### src/rtl/mem_dma_if.sv
// Command and memory-port signals of the block-transfer initiator.
// master = the DMA engine; slave = whoever issues commands and hosts the memory.
interface mem_dma_if #(
    parameter int unsigned ADDR_W = 6,
    parameter int unsigned DATA_W = 32,
    parameter int unsigned LEN_W  = ADDR_W + 1
);
    logic              start;
    logic              mode;
    logic [ADDR_W-1:0] src_addr;
    logic [ADDR_W-1:0] dst_addr;
    logic [LEN_W-1:0]  len;
    logic [DATA_W-1:0] fill_data;
    logic              busy;
    logic              done;
    logic [ADDR_W-1:0] mem_addr;
    logic              mem_write_en;
    logic [DATA_W-1:0] mem_write_data;
    logic [DATA_W-1:0] mem_read_data;

    modport master (
        input  start, mode, src_addr, dst_addr, len, fill_data, mem_read_data,
        output busy, done, mem_addr, mem_write_en, mem_write_data
    );

    modport slave (
        output start, mode, src_addr, dst_addr, len, fill_data, mem_read_data,
        input  busy, done, mem_addr, mem_write_en, mem_write_data
    );
endinterface

### src/rtl/mem_dma.sv
// Block-transfer initiator for the single-port data memory: COPY a region
// word by word (read cycle, then write cycle) or FILL a region with a constant.
module mem_dma #(
    parameter int unsigned ADDR_W = 6,
    parameter int unsigned DATA_W = 32,
    parameter int unsigned LEN_W  = ADDR_W + 1
) (
    input  logic      clk,
    input  logic      rst_n,
    mem_dma_if.master bus
);
    typedef enum logic [1:0] {IDLE, RD, WR, DONE} state_t;

    state_t            state;
    logic              mode_q;
    logic [LEN_W-1:0]  len_q;
    logic [LEN_W-1:0]  count;
    logic [ADDR_W-1:0] src_ptr;
    logic [ADDR_W-1:0] dst_ptr;
    logic              busy_q;
    logic              done_q;
    logic [ADDR_W-1:0] addr_q;
    logic              we_q;
    // Write-data register doubles as the copy buffer and the latched fill constant.
    logic [DATA_W-1:0] wdata_q;

    logic [LEN_W-1:0]  count_nxt;

    // Words completed after the write currently on the bus.
    assign count_nxt = count + LEN_W'(1);

    // Command FSM; every output is set one edge ahead so it is registered.
    always_ff @(posedge clk or negedge rst_n) begin
        if (!rst_n) begin
            state   <= IDLE;
            mode_q  <= 1'b0;
            len_q   <= '0;
            count   <= '0;
            src_ptr <= '0;
            dst_ptr <= '0;
            busy_q  <= 1'b0;
            done_q  <= 1'b0;
            addr_q  <= '0;
            we_q    <= 1'b0;
            wdata_q <= '0;
        end else begin
            done_q <= 1'b0;
            unique case (state)
                IDLE: begin
                    if (bus.start) begin
                        mode_q  <= bus.mode;
                        len_q   <= bus.len;
                        src_ptr <= bus.src_addr;
                        dst_ptr <= bus.dst_addr;
                        count   <= '0;
                        if (bus.len == '0) begin
                            state  <= DONE;
                            done_q <= 1'b1;
                        end else if (!bus.mode) begin
                            state  <= RD;
                            busy_q <= 1'b1;
                            addr_q <= bus.src_addr;
                        end else begin
                            state   <= WR;
                            busy_q  <= 1'b1;
                            addr_q  <= bus.dst_addr;
                            we_q    <= 1'b1;
                            wdata_q <= bus.fill_data;
                        end
                    end
                end
                RD: begin
                    state   <= WR;
                    addr_q  <= dst_ptr;
                    we_q    <= 1'b1;
                    wdata_q <= bus.mem_read_data;
                end
                WR: begin
                    count   <= count_nxt;
                    src_ptr <= src_ptr + ADDR_W'(1);
                    dst_ptr <= dst_ptr + ADDR_W'(1);
                    if (count_nxt == len_q) begin
                        state   <= DONE;
                        busy_q  <= 1'b0;
                        done_q  <= 1'b1;
                        addr_q  <= '0;
                        we_q    <= 1'b0;
                        wdata_q <= '0;
                    end else if (!mode_q) begin
                        state   <= RD;
                        addr_q  <= src_ptr + ADDR_W'(1);
                        we_q    <= 1'b0;
                        wdata_q <= '0;
                    end else begin
                        // FILL keeps strobe and constant, only the address advances.
                        addr_q <= dst_ptr + ADDR_W'(1);
                    end
                end
                DONE: begin
                    state <= IDLE;
                end
                default: begin
                    state <= IDLE;
                end
            endcase
        end
    end

    assign bus.busy           = busy_q;
    assign bus.done           = done_q;
    assign bus.mem_addr       = addr_q;
    assign bus.mem_write_en   = we_q;
    assign bus.mem_write_data = wdata_q;
endmodule

### src/flat_wrapper.sv
// flat-port wrapper written by rule: the top's interface ports become plain ports
module mem_dma_flat 
#(
    parameter int unsigned ADDR_W = 6,
    parameter int unsigned DATA_W = 32,
    parameter int unsigned LEN_W  = ADDR_W + 1
)
  (clk, rst_n, bus_start, bus_mode, bus_src_addr, bus_dst_addr, bus_len, bus_fill_data, bus_mem_read_data, bus_busy, bus_done, bus_mem_addr, bus_mem_write_en, bus_mem_write_data);
  mem_dma_if #(.ADDR_W(ADDR_W), .DATA_W(DATA_W), .LEN_W(LEN_W)) bus_i ();
  input  logic clk;
  input  logic rst_n;
  input wire logic [$bits(bus_i.start)-1:0] bus_start;
  input wire logic [$bits(bus_i.mode)-1:0] bus_mode;
  input wire logic [$bits(bus_i.src_addr)-1:0] bus_src_addr;
  input wire logic [$bits(bus_i.dst_addr)-1:0] bus_dst_addr;
  input wire logic [$bits(bus_i.len)-1:0] bus_len;
  input wire logic [$bits(bus_i.fill_data)-1:0] bus_fill_data;
  input wire logic [$bits(bus_i.mem_read_data)-1:0] bus_mem_read_data;
  output wire logic [$bits(bus_i.busy)-1:0] bus_busy;
  output wire logic [$bits(bus_i.done)-1:0] bus_done;
  output wire logic [$bits(bus_i.mem_addr)-1:0] bus_mem_addr;
  output wire logic [$bits(bus_i.mem_write_en)-1:0] bus_mem_write_en;
  output wire logic [$bits(bus_i.mem_write_data)-1:0] bus_mem_write_data;
  assign bus_i.start = bus_start;
  assign bus_i.mode = bus_mode;
  assign bus_i.src_addr = bus_src_addr;
  assign bus_i.dst_addr = bus_dst_addr;
  assign bus_i.len = bus_len;
  assign bus_i.fill_data = bus_fill_data;
  assign bus_i.mem_read_data = bus_mem_read_data;
  assign bus_busy = bus_i.busy;
  assign bus_done = bus_i.done;
  assign bus_mem_addr = bus_i.mem_addr;
  assign bus_mem_write_en = bus_i.mem_write_en;
  assign bus_mem_write_data = bus_i.mem_write_data;
  mem_dma #(.ADDR_W(ADDR_W), .DATA_W(DATA_W), .LEN_W(LEN_W)) u_core (.clk(clk), .rst_n(rst_n), .bus(bus_i));
endmodule
### config.mk
export PLATFORM = ihp-sg13g2
export DESIGN_NAME = mem_dma_flat
export DESIGN_NICKNAME = d
export VERILOG_FILES = /design/src/rtl/mem_dma_if.sv /design/src/rtl/mem_dma.sv /design/src/flat_wrapper.sv
export SDC_FILE = /design/constraint.sdc
export NUM_CORES = 1
export LEC_CHECK = 0
export ABC_AREA = 1
export BUFFER_PORTS_ARGS = -buffer_cell sg13g2_buf_4
export CAP_MARGIN = 20
export CELL_PAD_IN_SITES_DETAIL_PLACEMENT = 0
export CELL_PAD_IN_SITES_GLOBAL_PLACEMENT = 2
export CORE_MARGIN = 25
export CORE_UTILIZATION = 30
export DETAILED_ROUTE_END_ITERATION = 10
export GPL_ROUTABILITY_DRIVEN = 0
export HOLD_SLACK_MARGIN = 0.06
export PLACE_DENSITY = 0.75
export SLEW_MARGIN = 20
export SYNTH_ARGS = -nofsm -noshare
export SYNTH_HDL_FRONTEND = slang
export SYNTH_SLANG_ARGS = --single-unit
### constraint.sdc
create_clock -name clk -period 1.55 [get_ports clk]
set_input_delay 0.31 -clock clk [delete_from_list [all_inputs] [get_ports clk]]
set_output_delay 0.31 -clock clk [all_outputs]
set_load 0.005 [all_outputs]
; ---- Word-level counts from Yosys, hierarchy flattened
; Index checks and enable logic that the tools add are counted.
[totals]
register_bits = 70
elab_cells = 71
output_inout_bits = 41
[op_classes]
reduce_logical = 10
addsub = 3
eq_ne = 9
n_mux = 38
[op_table]
columns = op, count
row1 = $mux W32, 5
row2 = $pmux W32 S3, 1
row3 = $mux W6, 7
row4 = $pmux W6 S2, 2
row5 = $pmux W6 S3, 1
row6 = $pmux W7 S2, 1
row7 = $add A6 B1 Y6 const B, 2
row8 = $mux W1, 11
row9 = $mux W2, 5
row10 = $pmux W2 S4, 1
row11 = $add A7 B1 Y7 const B, 1
row12 = $eq A7 B7 Y1, 1
row13 = $logic_not A7 Y1, 1
row14 = $mux W7, 1
row15 = $ne A2 B2 Y1 const B, 3
row16 = $reduce_and A2 Y1, 3
row17 = $reduce_and A5 Y1, 1
row18 = $eq A2 B2 Y1 const B, 2
row19 = $pmux W1 S2, 2
row20 = $reduce_and A4 Y1, 1
row21 = $ne A3 B3 Y1 const B, 1
row22 = $pmux W1 S3, 1
row23 = $reduce_and A3 Y1, 1
row24 = $reduce_bool A3 Y1, 1
row25 = other kinds (4), 4

; ---- Depth between registers and ports, before layout
; Gate-level depths: netlist of the first run.
[logic_depth]
depth_word = 4
mapped_depth = 17
ltp_nobuf = 14

; ---- Worst setup path before layout of the first run
; OpenSTA, ideal clock, no wires.
[synth_path]
kind = register -> register
from = register u_core.count[0]
to = register u_core.we_q, in the netlist u_core.bus.mem_write_en
setup_ns = 0.118
required_time_ns = 1.432
path_stages_with_launch = 14
arrival_ns = 1.418
setup_slack_ns = 0.014
cell_sequence = dfrbpq_1 -> buf_8 -> nand3_1 -> nor2_2 -> nand3_1 -> xnor2_1 -> xor2_1 -> nand2_2 -> nand3_1 -> buf_8 -> nand2_2 -> buf_8 -> nand2_2 -> nand2_2
[synth_between]
elab_chain_cells = 4
elab_cells_between_ends = 6
classes_between = add/sub: 1 / eq/ne: 2 / mux: 2 / reduce/logical: 1
[synth_lines]
columns = element, line_no
row1 = "start, declared", mem_dma.sv:17  ; logic [LEN_W-1:0] count;
row2 = "start signal, assigned", mem_dma.sv:79  ; count <= count_nxt;
row3 = $add A7 B1 Y7 (*), mem_dma.sv:30  ; assign count_nxt = count + LEN_W'(1);
row4 = $eq A7 B7 Y1 (*), mem_dma.sv:82  ; if (count_nxt == len_q) begin
row5 = $ne A3 B3 Y1 (no source line) or $mux W1 (tied branches), --
row6 = $reduce_and A5 Y1 (no source line) or $pmux W1 S3 (tied branches), --
row7 = "end signal, assigned", mem_dma.sv:44  ; we_q <= 1'b0;
row8 = "end signal, assigned", mem_dma.sv:87  ; we_q <= 1'b0;
row9 = "end signal, assigned", mem_dma.sv:92  ; we_q <= 1'b0;
row10 = "end, declared", mem_dma.sv:23  ; logic we_q;
; Every way passes the cells marked *; elsewhere a longest branch is shown, timed or not.
; A chain may end at the register's enable or synchronous reset.

; ---- Worst setup path after layout of the first run
[layout_path]
from = register u_core.count[0]
to = register u_core.wdata_q[26], in the netlist u_core.bus.mem_write_data[26]
[layout_between]
elab_chain_cells = 4
elab_cells_between_ends = 6
classes_between = add/sub: 1 / eq/ne: 2 / mux: 2 / reduce/logical: 1
[layout_lines]
columns = element, line_no
row1 = $add A7 B1 Y7 (*), mem_dma.sv:30
row2 = $eq A7 B7 Y1 (*), mem_dma.sv:82
row3 = $ne A3 B3 Y1 (no source line) or $mux W32 (tied branches), --
row4 = $reduce_and A5 Y1 (no source line) or $pmux W32 S3 (tied branches), --
row5 = "end signal, assigned", mem_dma.sv:68  ; wdata_q <= bus.fill_data;
row6 = "end signal, assigned", mem_dma.sv:76  ; wdata_q <= bus.mem_read_data;
row7 = "end, declared", mem_dma.sv:25  ; logic [DATA_W-1:0] wdata_q;
; Marked as above.

==> results.json, run 1 <==
{
  "drive_above_1_share_pct": 34.93,
  "clk_latency_ns": 0.30,
  "fillers": 1512,
  "routed_via_density": 5.374,
  "regToRegEndpoint": "u_core.bus.mem_write_data[26]$_DFFE_PN0P_",
  "tightest_slew_ns": 0.3531,
  "ir_drop_mv": 14.46,
  "synth_top_cell_area_share_pct": 46.03,
  "finalWorstSetupSlack_ns": 0.03706,
  "dr_wl_metal4_um": 139,
  "drc": 0,
  "start_util_pct": 30.63,
  "final_area_um2": 10780,
  "relSlewSlack_pct": 85.92,
  "reg2reg_slack_ns": 0.04,
  "metal2_usage_pct": 14.77,
  "synth_area_um2": 7450,
  "cp.arrival_ns": 1.69,
  "wire_per_inst_um": 26.27,
  "min_to": "u_core.len_q[1]$_DFFE_PN0P_",
  "p_comb_share_pct": 41.3,
  "final_min_period_over_clock_period_pct": 97.61,
  "final_cell_mix": "130 x buf_4, 79 x inv_1, 76 x nand2_2",
  "ys_types": 24,
  "hp-class": "input port to flip-flop",
  "power.density_nw_per_um2": 973.1,
  "pwr-share-seq_pct": 37.7,
  "drv_fanout": 1,
  "drtAntennaViolNets": 0,
  "cp-end-kind": "flip-flop",
  "timing.hold.ws_ns": 0.1932,
  "fin_worst_skew_ns": 0.006589,
  "grt_setup_unrepaired": "true",
  "hp-start": "bus_len[1]",
  "grt_busiest_layer": "Metal2",
  "clkPwrFrac_pct": 21.1,
  "grt_max_degree": 17,
  "crit_start": "u_core.count[0]$_DFFE_PN0P_",
  "leakagePower_nw": 928.6,
  "core_area_um2": 24330,
  "p_switching_mw": 3.154,
  "final.min_clock_period_ns": 1.513,
  "crit_path_max_fanout": 7,
  "crit_type": "flip-flop to flip-flop",
  "yosysSeqAreaShare_pct": 46.03,
  "dieWidth_um": 207.6,
  "syn-num-nets": 611,
  "h-tree-depth": 4,
  "num_vias": 3923,
  "yosys.area.top_type": "dfrbpq_1",
  "hold_path_depth": 3,
  "metal3_length_mm": 8.706,
  "finalWirelength_mm": 19.18,
  "drv_cap": 0,
  "ys_warn_count": 1,
  "final_util_pct": 44.30,
  "clock_path_buffers": 2,
  "final_common_cell": "buf_4",
  "chipHeight_um": 207.6,
  "synth.area.top_cells": "dfrbpq_1 46%, nand2_2 9.4%, nand2_1 7.8%, o21ai_1 7.7%, nand3_1 5.7%",
  "grt_pass1_vias": 4218,
  "io_pins": 128,
  "violations": "max-fanout violations",
  "cts_hold_buf": 0,
  "drt-metal2-wl_mm": 10.33,
  "cts.sinks": 70,
  "finalHoldViolCount": 0,
  "reg2regPathDepth": 13,
  "die_area_um2": 43090,
  "slew_viol_final": 0,
  "sw_frac_of_total_pct": 30.08,
  "clkTransAtPathRegs_ns": 0.03,
  "worst_ep_required_time_ns": 1.73,
  "dpl_cell_area_um2": 9663,
  "clock-root-buffer": "buf_8",
  "nets": 809,
  "place.port_buffers": 127,
  "first_iter_violations": 129,
  "cts_tree": "built",
  "gr-total-overflow": 0,
  "netlist_instances": 524,
  "metal4_usage_pct": 0,
  "row_count": 41,
  "p_int_mw": 7.330,
  "syn_to_final_growth_pct": 44.64,
  "n_antenna_cell": 0,
  "outcome": "complete, but fails checks",
  "fmax_ghz": 0.6610,
  "grt_use_metal3_pct": 10.10,
  "grt_pass1_wl_mm": 29.09,
  "hpwl_mm": 15.83,
  "r2r-start": "u_core.count[0]$_DFFE_PN0P_",
  "drtPass1Iterations": 4,
  "ys_ff_latch": 70,
  "nWellTaps": 0,
  "dp_slack_ns": -0.05311,
  "track_usage_pct": 6.100,
  "syn_avg_cell_area_um2": 14.22,
  "startpoint_type": "flip-flop",
  "antenna_found_initial": 0,
  "setup-violations-final": 0,
  "numCtsBuffers": 17
}
==> flip-flops by register name, summed over array words and instances, names as in the netlist, 2 cells and up <==
signal and flops:
u_core.bus.mem_write_data 32, u_core.count 7, u_core.len_q 7, u_core.bus.mem_addr 6, u_core.dst_ptr 6, u_core.src_ptr 6
u_core.state 2
==> worst max path at each step <==
stage                                           endpoint
6_report       u_core.bus.mem_write_data[26]$_DFFE_PN0P_
5_1_grt        u_core.bus.mem_write_data[15]$_DFFE_PN0P_
4_1_cts         u_core.bus.mem_write_data[5]$_DFFE_PN0P_
3_5_place_dp    u_core.bus.mem_write_data[5]$_DFFE_PN0P_
3_3_place_gp    u_core.bus.mem_write_data[5]$_DFFE_PN0P_
2_1_floorplan        u_core.bus.mem_write_en$_DFFE_PN0P_
==> layer usage <==
metal   up-vias  share of wire [%]
Metal1     2152                  -
Metal2     1737                 54
Metal3       34                 45
Metal4        0               0.72
Metal5        -                  0
==> critical path, cell delays in order, from the launching register on <==
cell,delay (ns)
dfrbpq_2,0.19
nand3_1,0.13
nor2_2,0.11
nand3_1,0.13
xnor2_1,0.14
xor2_1,0.14
nand2_2,0.08
nand3_1,0.05
buf_4,0.12
nand2_2,0.06
buf_8,0.11
buf_16,0.09
nand2_2,0.04
nand2_2,0.04
==> power groups by stage <==
stage | registers, mW | clock network, mW | logic [mW]
after detailed placement | 3.98 | 0 | 3.94
after global placement | 3.96 | 0 | 3.89
after CTS | 3.96 | 2.24 | 4.02
final | 3.95 | 2.21 | 4.33
after floorplan | 3.86 | 0 | 2.39
after global routing | 4.02 | 2.33 | 4.80
==> synth_stat cells <==
library cell,number
a21oi_1,15
nor2_2,2
nand4_1,2
inv_1,69
nand2_1,80
nor2_1,21
buf_1,24
mux2_1,7
nor4_1,1
a22oi_1,15
buf_8,5
a221oi_1,2
buf_2,3
a21o_1,3
xor2_1,3
nand3_1,47
dfrbpq_1,70
nor2b_1,9
xnor2_1,9
nand2_2,64
nand2b_1,6
nor3_1,3
nand3b_1,1
o21ai_1,63
==> cell type report <==
class / instances / area (µm²) / area share, %
clock inverters: 10 / 54.43 / 0.5051
clock buffers: 17 / 749.3 / 6.954
flip-flops and latches: 70 / 3431 / 31.84
repair buffers: 211 / 2783 / 25.83
multi-input cells: 353 / 3382 / 31.39
inverters: 69 / 375.6 / 3.485
==> cell families after synthesis <==
| kind of cell | synth area share, % |
|---|---|
| and+or+nand+nor | 28.01 |
| buffers and inverters | 9.329 |
| muxes | 1.705 |
| AOI/OAI and AO/OA | 12.58 |
| xor gates and xnor gates | 2.338 |
| DFF | 46.03 |
==> metrics by stage <==
stage | TNS [ns] | cells | power [mW]
floorplan | 0 | 524 | 6.250
global placement | -0.08231 | 695 | 7.848
detailed placement | -0.7883 | 695 | 7.918
CTS | 0 | 724 | 10.23
global route | -2.659 | 730 | 11.15
finish | 0 | 730 | 10.49
==> repair_timing <==
item                                    CTS  global route
cloned                                    0             0
pin swaps                                 1             7
setup buffers                             2             6
resized for setup                         4            31
endpoints found under the setup margin   30            39
No activity file was read; power rests on OpenSTA's default activity.
==> run 2: changes to the inputs <==
--- a/config.mk
+++ b/config.mk
@@ -14,6 +14,7 @@
 export CORE_UTILIZATION = 30
 export DETAILED_ROUTE_END_ITERATION = 10
 export GPL_ROUTABILITY_DRIVEN = 0
+export GPL_TIMING_DRIVEN = 0
 export HOLD_SLACK_MARGIN = 0.06
 export PLACE_DENSITY = 0.75
 export SLEW_MARGIN = 20
==> run 2 against run 1 <==
The flow finishes with violations (max-fanout violations, negative setup slack). Total power increased by 3.7%. Cell count up 1.6%. Routed wire length grew 9.9%. Clock power is essentially flat. Via count up 3.4%. Clock skew shrank 0.0023 ns. Combinational power up 9.0%. Non-clock buffer count rose by 12. Largest cell class unchanged.
==> results.json, run 2 (synthesis results as in run 1) <==
{
  "cp-end-kind": "flip-flop",
  "h-tree-depth": 4,
  "cp.arrival_ns": 1.76,
  "hp-class": "input port to flip-flop",
  "relSlewSlack_pct": 88.63,
  "crit_type": "flip-flop to flip-flop",
  "pwr-share-seq_pct": 36.1,
  "grt_pass1_wl_mm": 31.59,
  "drv_cap": 0,
  "gr-total-overflow": 0,
  "final_min_period_over_clock_period_pct": 102.2,
  "drive_above_1_share_pct": 34.10,
  "drtPass1Iterations": 4,
  "drtAntennaViolNets": 0,
  "grt_max_degree": 17,
  "n_antenna_cell": 0,
  "fmax_ghz": 0.6312,
  "dpl_cell_area_um2": 9576,
  "worst_path_max_delay_cell": "dfrbpq_2",
  "final.min_clock_period_ns": 1.584,
  "clkTransAtPathRegs_ns": 0.03,
  "max_stage_delay_ns": 0.20,
  "track_usage_pct": 6.722,
  "crit_start": "u_core.count[1]$_DFFE_PN0P_",
  "die_area_um2": 43090,
  "clk_latency_ns": 0.30,
  "largest_reg_flops": 32,
  "tightest_slew_ns": 0.2851,
  "violations": "max-fanout violations, negative setup slack",
  "grt_setup_unrepaired": "true",
  "final_area_um2": 10920,
  "core_area_um2": 24330,
  "critPathTopFamily": "simple AND/OR/NAND/NOR gates",
  "numCtsBuffers": 17,
  "hp-start": "bus_len[1]",
  "nWellTaps": 0,
  "sw_frac_of_total_pct": 30.40,
  "antenna_found_initial": 0,
  "drv_fanout": 1,
  "cp_num_cells": 16,
  "io_pins": 128,
  "final_common_cell": "buf_4",
  "wire_per_inst_um": 28.42,
  "outcome": "complete, but fails checks",
  "dieWidth_um": 207.6,
  "clock_path_buffers": 2,
  "final_util_pct": 44.91,
  "crit_path_max_fanout": 8,
  "clock-root-buffer": "buf_8",
  "finalWorstSetupSlack_ns": -0.03439,
  "p_int_mw": 7.569,
  "worst-path-buf-inv": 5,
  "clkPwrFrac_pct": 20.5,
  "p_comb_share_pct": 43.4,
  "syn_to_final_growth_pct": 46.64,
  "slew_viol_final": 0,
  "fin_worst_skew_ns": 0.004271,
  "place.port_buffers": 127,
  "num_vias": 4056,
  "cts_hold_buf": 0,
  "nets": 821,
  "cts_tree": "built",
  "ir_drop_mv": 21.16,
  "grt_pass1_vias": 4365,
  "dp_cells": 690,
  "drc": 0,
  "crit_top_cell": "nand2_2",
  "r2r-start": "u_core.count[1]$_DFFE_PN0P_",
  "hold_path_depth": 3,
  "leakagePower_nw": 918.4,
  "power.density_nw_per_um2": 995.7,
  "hpwl_mm": 17.12,
  "start_util_pct": 30.63,
  "row_count": 41,
  "setup-violations-final": 30,
  "reg2regPathDepth": 16,
  "cts.sinks": 70,
  "fillers": 1525,
  "worst_ep_required_time_ns": 1.73,
  "timing.hold.ws_ns": 0.1906,
  "startpoint_type": "flip-flop",
  "instances_no_fill": 742,
  "total_power_mw": 10.88,
  "chipHeight_um": 207.6,
  "final_cell_mix": "135 x buf_4, 78 x inv_1, 77 x nand2_1",
  "path_cells": "nand3_1 -> nor2_2 -> buf_1 -> nand2_2 -> nand2b_1 -> nand2_2 -> xnor2_1 -> nor2_2 -> nand2_2 -> nand3_1 -> buf_8 -> buf_1 -> buf_8 -> buf_8 -> nand3_1 -> nand2_2",
  "finalHoldViolCount": 0,
  "first_iter_violations": 193,
  "p_switching_mw": 3.307,
  "finalWirelength_mm": 21.09,
  "routed_via_density": 5.466
}
[run 2: final cells by class]
class | count | area (µm²) | share of cell area, %
Clock inverter | 10 | 54.43 | 0.4983
Multi-Input combinational cell | 353 | 3344 | 30.61
Sequential cell | 70 | 3436 | 31.46
Clock buffer | 17 | 749.3 | 6.859
Inverter | 69 | 377.4 | 3.455
Timing Repair Buffer | 193 | 2627 | 24.05
Buffer | 30 | 335.7 | 3.073
[run 2: through the flow]
stage	TNS, ns	setup WS [ns]
2_1_floorplan	0	0.01381
3_3_place_gp	-11.01	-0.3199
3_5_place_dp	-24.98	-0.7690
4_1_cts	-5.111	-0.1791
5_1_grt	-5.719	-0.1900
6_report	-0.7082	-0.03439
[run 2: worst paths after layout]
path | to | slack [ns]
setup / recovery | u_core.bus.mem_write_data[7]$_DFFE_PN0P_ | -0.03
hold / removal | u_core.len_q[1]$_DFFE_PN0P_ | 0.19
setup reg to reg | u_core.bus.mem_write_data[7]$_DFFE_PN0P_ | -0.03
hold reg to reg | u_core.bus.mem_write_data[4]$_DFFE_PN0P_ | 0.29
max in group asynchronous | u_core.bus.mem_write_data[24]$_DFFE_PN0P_ | 0.34
min in group asynchronous | u_core.dst_ptr[4]$_DFFE_PN0P_ | 0.57
[run 2: timing repair]
item                       in CTS  in global routing
setup buffers                  17                 11
pin swaps                       8                  6
resized for setup              42                 25
setup endpoints to repair      57                 53
[run 2: power by group through the flow]
stage	Combinational (mW)	Sequential, mW	Clock, mW
CTS	4.59	3.92	2.28
global route	5.20	3.99	2.35
global placement	3.72	3.92	0
finish	4.72	3.93	2.23
floorplan	2.39	3.86	0
detailed placement	3.99	3.94	0
[run 2: worst register-to-register path, stage delays in order (launching register included)]
cell and delay, ns:
dfrbpq_2 0.20, nand3_1 0.12, nor2_2 0.08, buf_1 0.08, nand2_2 0.06, nand2b_1 0.06
nand2_2 0.06, xnor2_1 0.11, nor2_2 0.07, nand2_2 0.06, nand3_1 0.07, buf_8 0.10
buf_1 0.08, buf_8 0.08, buf_8 0.08, nand3_1 0.10, nand2_2 0.05
[run 2: layer usage]
metal / share of wire, % / routed length [µm] / up-vias / global-route usage [%]
Metal5: 0.057 / 12 / - / 0
Metal4: 2.1 / 440 / 2 / 0.2380
Metal3: 45 / 9485 / 65 / 11.03
Metal2: 53 / 11150 / 1816 / 16.16
Metal1: - / - / 2173 / -
